$ cat src/rtl/vend_credit_ctrl.sv
// Vending credit controller: accumulates nickel/dime credit, dispenses at PRICE, pays change as nickel pulses.
// Optional refund-on-cancel support is compiled in with `define VEND_REFUND_EN.

module adder_3bit (
   input  logic [2:0] a,
   input  logic [2:0] b,
   input  logic       cin,
   output logic [2:0] sum,
   output logic       cout
);
   assign {cout, sum} = {1'b0, a} + {1'b0, b} + {3'b000, cin};
endmodule

module vend_credit_ctrl #(
   parameter logic [2:0] PRICE = 3'd4
) (
   input  logic       i_clk,
   input  logic       i_rst,
   input  logic       i_nickel,
   input  logic       i_dime,
   input  logic       i_cancel,
   output logic [2:0] o_credit,
   output logic       o_dispense,
   output logic       o_change_nickel,
   output logic       o_coin_rej,
   output logic       o_busy
);

   // Handshake: coin and cancel inputs are single-cycle pulses sampled at the
   // rising edge; every output is a register and each pulse lasts one cycle.

`ifdef VEND_REFUND_EN
   localparam logic REFUND_EN = 1'b1;
`else
   localparam logic REFUND_EN = 1'b0;
`endif

   typedef enum logic [1:0] {S_IDLE, S_ACCUM, S_DISPENSE, S_CHANGE} state_t;

   state_t     state;
   logic [2:0] coin_val;
   logic [2:0] add_b;
   logic [2:0] add_sum;
   logic       add_cout;
   logic       coin_any;
   logic       coin_bad;
   logic       cancel_req;

   always_comb begin
      coin_any   = i_nickel | i_dime;
      coin_bad   = i_nickel & i_dime;
      coin_val   = 3'd0;
      if (!coin_bad && i_nickel) coin_val = 3'd1;
      if (!coin_bad && i_dime)   coin_val = 3'd2;
      cancel_req = REFUND_EN & i_cancel & (state == S_ACCUM);
      // The single adder counts coins up, or counts change down by adding -1.
      add_b = 3'd0;
      case (state)
         S_IDLE, S_ACCUM: add_b = coin_val;
         S_CHANGE:        add_b = 3'b111;
         default:         add_b = 3'd0;
      endcase
   end

   adder_3bit u_adder (
      .a    (o_credit),
      .b    (add_b),
      .cin  (1'b0),
      .sum  (add_sum),
      .cout (add_cout)
   );

   always_ff @(posedge i_clk) begin
      if (i_rst) begin
         state           <= S_IDLE;
         o_credit        <= 3'd0;
         o_dispense      <= 1'b0;
         o_change_nickel <= 1'b0;
         o_coin_rej      <= 1'b0;
         o_busy          <= 1'b0;
      end else begin
         o_dispense      <= 1'b0;
         o_change_nickel <= 1'b0;
         o_coin_rej      <= 1'b0;
         case (state)
            S_IDLE, S_ACCUM: begin
               if (cancel_req) begin
                  state           <= S_CHANGE;
                  o_change_nickel <= 1'b1;
                  o_busy          <= 1'b1;
                  o_coin_rej      <= coin_any;
               end else if (coin_bad) begin
                  o_coin_rej <= 1'b1;
               end else if (coin_any) begin
                  o_credit <= add_sum;
                  if (add_sum >= PRICE) begin
                     state      <= S_DISPENSE;
                     o_dispense <= 1'b1;
                     o_busy     <= 1'b1;
                  end else begin
                     state <= S_ACCUM;
                  end
               end
            end
            S_DISPENSE: begin
               o_coin_rej <= coin_any;
               o_credit   <= o_credit - PRICE;
               if (o_credit != PRICE) begin
                  state           <= S_CHANGE;
                  o_change_nickel <= 1'b1;
               end else begin
                  state  <= S_IDLE;
                  o_busy <= 1'b0;
               end
            end
            S_CHANGE: begin
               o_coin_rej <= coin_any;
               // A missing carry would mean credit wrapped below zero; treat as done.
               if (add_sum == 3'd0 || !add_cout) begin
                  state    <= S_IDLE;
                  o_credit <= 3'd0;
                  o_busy   <= 1'b0;
               end else begin
                  o_credit        <= add_sum;
                  o_change_nickel <= 1'b1;
               end
            end
            default: begin
               state    <= S_IDLE;
               o_credit <= 3'd0;
               o_busy   <= 1'b0;
            end
         endcase
      end
   end

endmodule

$ cat config.mk
export PLATFORM = asap7
export DESIGN_NAME = vend_credit_ctrl
export DESIGN_NICKNAME = d
export VERILOG_FILES = /design/src/rtl/vend_credit_ctrl.sv
export SDC_FILE = /design/constraint.sdc
export NUM_CORES = 1
export LEC_CHECK = 0
export ABC_CLOCK_PERIOD_IN_PS = 800
export BUFFER_PORTS_ARGS = -buffer_cell BUFx2_ASAP7_75t_R
export CAP_MARGIN = 20
export CORE_MARGIN = 1
export CORE_UTILIZATION = 39
export CORNER = WC
export DETAILED_ROUTE_END_ITERATION = 12
export PLACE_DENSITY = 0.6
export SYNTH_ARGS = -nofsm -noshare
export SYNTH_HDL_FRONTEND = slang
export SYNTH_SLANG_ARGS = --single-unit
$ cat constraint.sdc
# times in ps, capacitances in fF
create_clock -name i_clk -period 800 [get_ports i_clk]
set_input_delay 80 -clock i_clk [delete_from_list [all_inputs] [get_ports i_clk]]
set_output_delay 80 -clock i_clk [all_outputs]
set_load 0.5 [all_outputs]
==> results.cfg, run 1 <==
[outcome]
run_status = complete, no violations

[layout]
post-route-util_pct = 49.8
layout_cell_share_with_drive_strength_beyond_1_pct = 46.1
antenna_cells = 0
layout-area-overhead-vs-synth_pct = 20.8
commonest_non_fill_non_tap_cells_in_the_layout = BUFx2_ASAP7_75t_R (15), INVx1_ASAP7_75t_R (10), DFFHQNx1_ASAP7_75t_R (9), NAND2x1_ASAP7_75t_R (6), AO21x1_ASAP7_75t_R (6)
finish.net_count = 83
mostFrequentLayoutCell = BUFx2_ASAP7_75t_R

[pwr]
power_switching_mw = 0.00915
clock_power_share_pct = 23.4
power.combinational.fraction_pct = 31.1
total_internal_power_mw = 0.0217
pwr_dens_nw_per_um2 = 3210
vdd_ir_drop_max_uv = 944
seq_power_share_pct = 45.5
power_leakage_nw = 114
p_sw_share_pct = 29.6

[sta]
min_period_over_period_pct = 84.8
fin_tns_setup_ps = 0
final-setup-viol-count = 0
final-max-slew-violation-count = 0
worst_slew_slack_as_a_fraction_of_its_limit_pct = 46.8
hold_viol_final = 0
rsz0062_at_grt = no
fmaxAchievable_mhz = 1470
layout_min_cycle_time_ps = 678
fin_worst_skew_ps = 3.27
fin_ws_ps = 122
slew_at_the_pin_with_the_worst_max_slew_slack_ps = 170

[placed_design]
io_buffers = 10
place_hpwl_um = 99.2
place.gp.congestion = 0.484
place_ws_ps = 118

[clock_tree]
cts-buffers-inserted = 3
cts_tree = built
post-cts-setup-buffer-count = 0
clock_sink_count = 9
cts_root_buf = BUFx2_ASAP7_75t_R
cts-hold-fix-buffers = 0
worstSkewPairLatency_ps = 55
clock_path_buffers = 2
cts-htree-levels = 1
clkSlewWorstSetupHoldPaths_ps = 26
ctsResizeCount = 0

[floorplanning]
fp-row-count = 16
io_pins = 12
die_w_um = 6.53
die_ar_um2 = 42.6
initial_core_util_pct = 41.3
fp.dieH_um = 6.53
core-area_um2 = 19.4

[setup_path]
worst_setup_ep_type = flop
worst_ep_required_time_ps = 853
worst_path_largest_cell_delay_ps = 152
worst_r2r_startpoint = state[1]
data_arrival_time_of_the_worst_path_ps = 731
setup.worst_path.start = state[1]
path_common_cell = OA211x2_ASAP7_75t_R
critical_path.cell_chain = BUFx2, NOR2x2, AO31x2, NAND2x1, FAx1, OR2x2, OA211x2, OR3x1, AO21x1, OA211x2
critical_path.top_delay_family = compound AO/OA/AOI/OAI gates
worst-path-buf-inv = 1
crit_type = reg -> reg
critical_path.slowest_cell = FAx1_ASAP7_75t_R
setup.reg_to_reg.worst_slack_ps = 122
worst_setup_path_start_kind = flop
critical_path_peak_fanout = 9

[route]
dr_vias = 525
routedWlPerCell_um = 1.08
drtPass1Iterations = 4
residual_drc = 0
drt_iter0_drc = 9
drtAntennaViolNets = 0
drt_wirelength_um = 117
avgViaCountPerCell = 4.86

[yosys]
mapped_avg_cell_area_um2 = 0.125
ys_dominant_reg_cell = DFFHQNx1_ASAP7_75t_R
syn-cell-area_um2 = 7.99
yosys_warnings = 1
synth-seq-area-share_pct = 32.8
syn-instance-count = 64
synth_seq_cells = 9
share_of_synthesized_flip_flops_with_an_asynchronous_set_or_reset_pct = 0
synth_fp_nets = 70
synth.lib_cells_used.distinct = 24

[min_path]
holdCritStartpoint = i_rst
hp-class = in -> reg

[global_route]
gr-usage-all-layers_pct = 3.95
largest_net_degree_at_the_start_of_global_routing = 10
globalRouteOverflowTotal = 0
grt_pass1_vias = 540
grt_pass1_wl_um = 206

[job]
timing.max_cap.violations = 0
## worst register-to-register path, stage by stage (launching register included)
cell and delay [ps]:
DFFHQNx1_ASAP7_75t_R 122, BUFx2_ASAP7_75t_R 60, NOR2x2_ASAP7_75t_R 22, AO31x2_ASAP7_75t_R 46, NAND2x1_ASAP7_75t_R 21, FAx1_ASAP7_75t_R 152
OR2x2_ASAP7_75t_R 54, OA211x2_ASAP7_75t_R 48, OR3x1_ASAP7_75t_R 55, AO21x1_ASAP7_75t_R 40, OA211x2_ASAP7_75t_R 54
## worst paths after layout
path | end | cells after the start
setup / recovery | state[0] | 10
hold / removal | o_busy | 3
setup reg to reg | state[0] | 10
hold reg to reg | o_busy | 2
## cell families after synthesis
kind of cell               share of synthesized area (%)
adders and majority gates                           4.20
xor gates and xnor gates                            6.02
AOI/OAI and AO/OA                                   22.8
DFF                                                 32.8
and+or+nand+nor                                     23.4
buffers and inverters                               10.8
## metrics by stage
stage / std cells / hold WS, ps / instance area (um^2) / total power [mW]
5_1_grt: 108 / 65.0 / 9.65 / 0.0323
2_1_floorplan: 64 / 99.8 / 7.99 / 0.0229
3_5_place_dp: 104 / 103 / 9.36 / 0.0242
4_1_cts: 108 / 67.9 / 9.65 / 0.0312
3_3_place_gp: 104 / 103 / 9.36 / 0.0241
6_report: 108 / 68.5 / 9.65 / 0.0310
## cell type report
class	instances	area (um^2)
well taps	32	0.933
multi-input cells	41	4.51
flip-flops and latches	9	2.62
fillers	115	9.71
repair buffers	11	0.802
clock buffers	4	0.292
inverters	11	0.496
## flip-flops by register name, summed over array words and instances, names as in the netlist
name and flops:
o_busy 1, o_dispense 1, state 2, o_credit 3, o_coin_rej 1, o_change_nickel 1
## power groups by stage
| stage | Sequential [mW] | Combinational (mW) | Clock [mW] |
|---|---|---|---|
| 2_1_floorplan | 0.0141 | 0.00884 | 0 |
| 3_3_place_gp | 0.0145 | 0.00966 | 0 |
| 3_5_place_dp | 0.0145 | 0.00971 | 0 |
| 4_1_cts | 0.0141 | 0.00971 | 0.00738 |
| 5_1_grt | 0.0143 | 0.0102 | 0.00786 |
| 6_report | 0.0141 | 0.00963 | 0.00725 |
## Yosys cell counts, types with 2 or more instances
cell type,count,area share [%]
INVx1_ASAP7_75t_R,10,5.5
DFFHQNx1_ASAP7_75t_R,9,33
AO21x1_ASAP7_75t_R,6,6.6
NAND2x1_ASAP7_75t_R,6,6.6
AND3x1_ASAP7_75t_R,5,5.5
OA211x2_ASAP7_75t_R,5,7.3
BUFx6f_ASAP7_75t_R,2,3.6
OA21x2_ASAP7_75t_R,2,2.6
OR2x2_ASAP7_75t_R,2,2.2
OR3x1_ASAP7_75t_R,2,2.2
XNOR2x2_ASAP7_75t_R,2,4.0
## layer usage
metal / vias up / routed length (um) / global-route usage, %
M2: 262 / 45 / 7.49
M1: 233 / - / -
M6: 0 / 0 / 0
M5: 0 / 5 / 2.97
M7: - / 0 / 0
M3: 24 / 54 / 7.29
M4: 6 / 12 / 1.80
(Power assumes the default switching activity.)
==> run 2: changes to the inputs <==
ABC_CLOCK_PERIOD_IN_PS = 625   (was 800)
clock period = 625 ps   (was 800 ps; I/O delays follow)
==> run 2 against run 1 <==
Compared with the run above:
- utilization rose by 0.75 points
- worst hold slack got worse by 17 ps
- clock power increased by 28%
- clock skew rose by 0.55 ps
- sequential share of layout area decreased by 0.40 points
- global-route usage increased by 0.10 points
- non-clock buffer count up 2
- flip-flop and latch count stayed put
- cell area grew 1.5%
- critical path type unchanged
==> results.cfg, run 2 (synthesis gave the netlist of run 1 again) <==
[outcome]
run_status = complete, no violations

[pwr]
power_leakage_nw = 118
seq_power_share_pct = 45.1
pwr_dens_nw_per_um2 = 4080
total_internal_power_mw = 0.0280
report.power.total_mw = 0.0399
vdd_ir_drop_max_uv = 1120
power.combinational.fraction_pct = 31.6
power_switching_mw = 0.0119
p_sw_share_pct = 29.7
clock_power_share_pct = 23.3

[layout]
mostFrequentLayoutCell = BUFx2_ASAP7_75t_R
fin_cells = 110
biggestRegsByFlops = o_credit x3, state x2
largest_register_ffs = 3
largest_register = o_credit
commonest_non_fill_non_tap_cells_in_the_layout = BUFx2_ASAP7_75t_R (17), INVx1_ASAP7_75t_R (10), DFFHQNx1_ASAP7_75t_R (9), NAND2x1_ASAP7_75t_R (6), AO21x1_ASAP7_75t_R (6)
finish.net_count = 85
layout_cell_share_with_drive_strength_beyond_1_pct = 47.4
fill_cells = 119
antenna_cells = 0
layout-area-overhead-vs-synth_pct = 22.6

[route]
drt_iter0_drc = 11
highest-signal-layer = M5
m3_length_um = 58
drtAntennaViolNets = 0
dr_vias = 537
m4_length_um = 9
residual_drc = 0
routedWlPerCell_um = 1.13
avgViaCountPerCell = 4.88
m2_length_um = 51
drtPass1Iterations = 2
drt_wirelength_um = 124

[sta]
layout_min_cycle_time_ps = 571
hold_viol_final = 0
min_period_over_period_pct = 91.4
final-setup-viol-count = 0
rsz0062_at_grt = no
fmaxAchievable_mhz = 1750
slew_at_the_pin_with_the_worst_max_slew_slack_ps = 109
fin_worst_skew_ps = 3.81
final-max-slew-violation-count = 0
worst_slew_slack_as_a_fraction_of_its_limit_pct = 66.1
fin_tns_setup_ps = 0

[clock_tree]
cts_root_buf = BUFx2_ASAP7_75t_R
cts-hold-fix-buffers = 0
cts-buffers-inserted = 3
clock_sink_count = 9
worstSkewPairLatency_ps = 55
ctsResizeCount = 0
clock_path_buffers = 2
clkSlewWorstSetupHoldPaths_ps = 26
cts_tree = built
post-cts-setup-buffer-count = 0
cts-htree-levels = 1

[setup_path]
worst_setup_ep_type = flop
data_arrival_time_of_the_worst_path_ps = 624
critical_path_peak_fanout = 5
worst_path_largest_cell_delay_ps = 115
critical_path.slowest_cell = DFFHQNx1_ASAP7_75t_R
critical_path.cell_chain = NOR2x2, AO31x2, NAND2x1, FAx1, OR2x2, OA211x2, OR3x1, AO21x1, OA211x2
worst_setup_path_start_kind = flop
path_common_cell = OA211x2_ASAP7_75t_R
worst_ep_required_time_ps = 678
crit_type = reg -> reg

[job]
timing.max_cap.violations = 0

[global_route]
grt_pass1_wl_um = 209
globalRouteOverflowTotal = 0
grt_pass1_vias = 509
largest_net_degree_at_the_start_of_global_routing = 9
gr-usage-all-layers_pct = 4.05

[placed_design]
place.gp.congestion = 0.471
io_buffers = 10
place_hpwl_um = 103
place_inst = 106

[floorplanning]
fp.dieH_um = 6.53
fp-row-count = 16
io_pins = 12
die_ar_um2 = 42.6
core-area_um2 = 19.4
initial_core_util_pct = 41.3
die_w_um = 6.53

[min_path]
hp-class = in -> reg
run 2: cell types whose count changed in the layout (fill, tap and decap cells not counted):
cell	previous run	this run
BUFx2_ASAP7_75t_R	15	17
run 2: critical path, delay by kind of cell, from the launching register on:
kind | cells | cell delay [ps]
flip-flops | 1 | 115
AND/OR/NAND/NOR | 4 | 169
adder cells (fa/ha/maj) | 1 | 101
AO/OA/AOI/OAI | 4 | 182
run 2: layout make-up:
class | count | area [um^2] | area share, %
Multi-Input combinational cell | 41 | 4.51 | 46.0
Sequential cell | 9 | 2.62 | 26.8
Timing Repair Buffer | 13 | 0.948 | 9.67
Tap cell | 32 | 0.933 | 9.52
Inverter | 11 | 0.496 | 5.06
Clock buffer | 4 | 0.292 | 2.98
run 2: per-layer routing:
layer / GRT usage (%) / vias to the layer above
M6: 0 / 0
M1: - / 237
M5: 2.25 / 0
M4: 1.70 / 6
M7: 0 / -
M3: 7.07 / 20
M2: 9.00 / 274
run 2: path summary, 6_finish.rpt:
path | startpoint | end | slack [ps] | depth (start not counted)
setup / recovery | state[1] | state[0] | 54 | 9
hold / removal | i_rst | o_busy | 52 | 3
setup reg to reg | state[1] | state[0] | 54 | 9
hold reg to reg | o_busy | o_busy | 105 | 2
run 2: metrics by stage:
| step | util [%] | cell area, um^2 | worst slack [ps] | hold slack, ps |
|---|---|---|---|---|
| 6_report | 50.6 | 9.80 | 53.9 | 51.5 |
| 3_5_place_dp | 49.1 | 9.51 | 56.1 | 104 |
| 5_1_grt | 50.6 | 9.80 | 28.3 | 49.9 |
| 2_1_floorplan | - | 7.99 | 15.6 | 85.4 |
| 3_3_place_gp | 49.1 | 9.51 | 58.3 | 103 |
| 4_1_cts | 50.6 | 9.80 | 55.8 | 50.4 |
run 2: power by group through the flow:
| stage | Clock (mW) | Combinational, mW | Sequential, mW |
|---|---|---|---|
| after floorplan | 0 | 0.0113 | 0.0180 |
| after global placement | 0 | 0.0126 | 0.0185 |
| after detailed placement | 0 | 0.0127 | 0.0185 |
| after CTS | 0.00949 | 0.0127 | 0.0180 |
| after global routing | 0.00985 | 0.0134 | 0.0181 |
| final | 0.00929 | 0.0126 | 0.0180 |
==> run 3: changes to the inputs <==
--- a/config.mk
+++ b/config.mk
@@ -13,5 +13,5 @@
 export CORNER = WC
 export DETAILED_ROUTE_END_ITERATION = 12
-export PLACE_DENSITY = 0.6
+export SKIP_LAST_GASP = 1
 export SYNTH_ARGS = -nofsm -noshare
 export SYNTH_HDL_FRONTEND = slang
==> constraint.sdc (replaced) <==
# times in ps, capacitances in fF
create_clock -name i_clk -period 625 [get_ports i_clk]
set_input_delay 125 -clock i_clk [delete_from_list [all_inputs] [get_ports i_clk]]
set_output_delay 125 -clock i_clk [all_outputs]
set_load 0.5 [all_outputs]
==> run 3 against run 2 <==
Compared with the run above:
- clock skew is 0.15 ps lower
- cell area increased by 0.74%
- non-clock buffer count increased by 1
- sequential power hardly changed
- worst setup slack better by 17 ps
- worst hold slack better by 53 ps
- total power rose by 1.0%
- via count rose by 1.9%
- critical path depth unchanged
- routed wire length is the same
- sequential share of layout area down 0.20 points
- combinational power up 3%
- critical endpoint unchanged
==> results.cfg, run 3 (synthesis gave the netlist of run 1 again) <==
[outcome]
run_status = complete, no violations

[sta]
fin_worst_skew_ps = 3.66
final-max-slew-violation-count = 0
fin_tns_setup_ps = 0
fmaxAchievable_mhz = 1800
fin_hold_ws_ps = 104
worst_slew_slack_as_a_fraction_of_its_limit_pct = 64.6
layout_min_cycle_time_ps = 554
final-setup-viol-count = 0
slew_at_the_pin_with_the_worst_max_slew_slack_ps = 113
rsz0062_at_grt = no
hold_viol_final = 0
min_period_over_period_pct = 88.7

[min_path]
hp-class = reg -> reg

[layout]
largest_register = o_credit
finish.net_count = 86
largest_register_ffs = 3
commonest_non_fill_non_tap_cells_in_the_layout = BUFx2_ASAP7_75t_R (18), INVx1_ASAP7_75t_R (10), DFFHQNx1_ASAP7_75t_R (9), NAND2x1_ASAP7_75t_R (6), AO21x1_ASAP7_75t_R (6)
biggestRegsByFlops = o_credit x3, state x2
layout_cell_share_with_drive_strength_beyond_1_pct = 48.1
layout-area-overhead-vs-synth_pct = 23.5
mostFrequentLayoutCell = BUFx2_ASAP7_75t_R
antenna_cells = 0

[job]
timing.max_cap.violations = 0

[route]
m4_length_um = 9
m3_length_um = 60
avgViaCountPerCell = 4.93
routedWlPerCell_um = 1.12
m2_length_um = 46
drtAntennaViolNets = 0
drtPass1Iterations = 4
drt_wirelength_um = 124
drt_iter0_drc = 8
residual_drc = 0
dr_vias = 547

[pwr]
power_leakage_nw = 120
report.power.total_mw = 0.0403
vdd_ir_drop_max_uv = 1060
pwr_dens_nw_per_um2 = 4090

[placed_design]
place_hpwl_um = 105
io_buffers = 10
place.gp.congestion = 0.472

[global_route]
gr-usage-all-layers_pct = 4.13
largest_net_degree_at_the_start_of_global_routing = 9
grt_pass1_wl_um = 217
grt_pass1_vias = 558
globalRouteOverflowTotal = 0

[floorplanning]
die_ar_um2 = 42.6
initial_core_util_pct = 41.3
die_w_um = 6.53
io_pins = 12
core-area_um2 = 19.4
fp-row-count = 16
fp.dieH_um = 6.53

[clock_tree]
ctsResizeCount = 0
cts-hold-fix-buffers = 0
clock_path_buffers = 2
cts-htree-levels = 1
clkSlewWorstSetupHoldPaths_ps = 26
cts_tree = built
clock_sink_count = 9
worstSkewPairLatency_ps = 55
cts-buffers-inserted = 3
cts_root_buf = BUFx2_ASAP7_75t_R
post-cts-setup-buffer-count = 0

[setup_path]
critical_path.slowest_cell = DFFHQNx1_ASAP7_75t_R
setup.reg_to_reg.worst_slack_ps = 71
critical_path_peak_fanout = 7
critical_path.cell_chain = INVx1, OR3x1, OA21x2, FAx1, OR2x2, OA211x2, OR3x1, AO21x1, OA211x2
worst_path_largest_cell_delay_ps = 123
crit_type = reg -> reg
worst_ep_required_time_ps = 678
worst_setup_path_start_kind = flop
data_arrival_time_of_the_worst_path_ps = 607
worst_setup_ep_type = flop
## run 3: critical path, delay by kind of cell, from the launching register on
kind / cells / cell delay [ps]
adders and majority gates: 1 / 73
and+or+nand+nor: 3 / 149
DFF: 1 / 123
buffers and inverters: 1 / 34
AOI/OAI and AO/OA: 4 / 170
## run 3: layout make-up
cell class	count	area, um^2
fillers	116	9.49
inverters	11	0.496
flip-flops and latches	9	2.62
multi-input cells	41	4.51
well taps	32	0.933
clock buffers	4	0.292
repair buffers	14	1.02
## run 3: path summary, 6_finish.rpt
check / start / to / cells past startpoint
max reg2reg: state[1] / state[0] / 9
max: state[1] / state[0] / 9
min reg2reg: o_busy / o_busy / 2
min: o_busy / o_busy / 2
## run 3: power by group
part           internal [mW]  switching, mW  total [mW]
Combinational        0.00746        0.00549      0.0130
Clock                0.00502        0.00423     0.00925
Sequential            0.0158        0.00217      0.0180
Total                 0.0283         0.0119      0.0403
## run 3: per-layer routing
metal / GRT usage [%] / part of all wire (%) / vias up
M5: 3.18 / 5.6 / 0
M6: 0 / 0 / 0
M4: 1.50 / 7.3 / 7
M3: 7.90 / 48 / 16
M7: 0 / 0 / -
M1: - / - / 239
M2: 7.76 / 37 / 285
## run 3: per-stage QoR
stage	worst slack [ps]	cells	instance area, um^2	util (%)
after floorplan	13.7	64	7.99	-
after global placement	55.8	107	9.58	49.5
after detailed placement	48.9	107	9.58	49.5
after CTS	67.5	111	9.87	51.0
after global routing	39.7	111	9.87	51.0
final	70.6	111	9.87	51.0
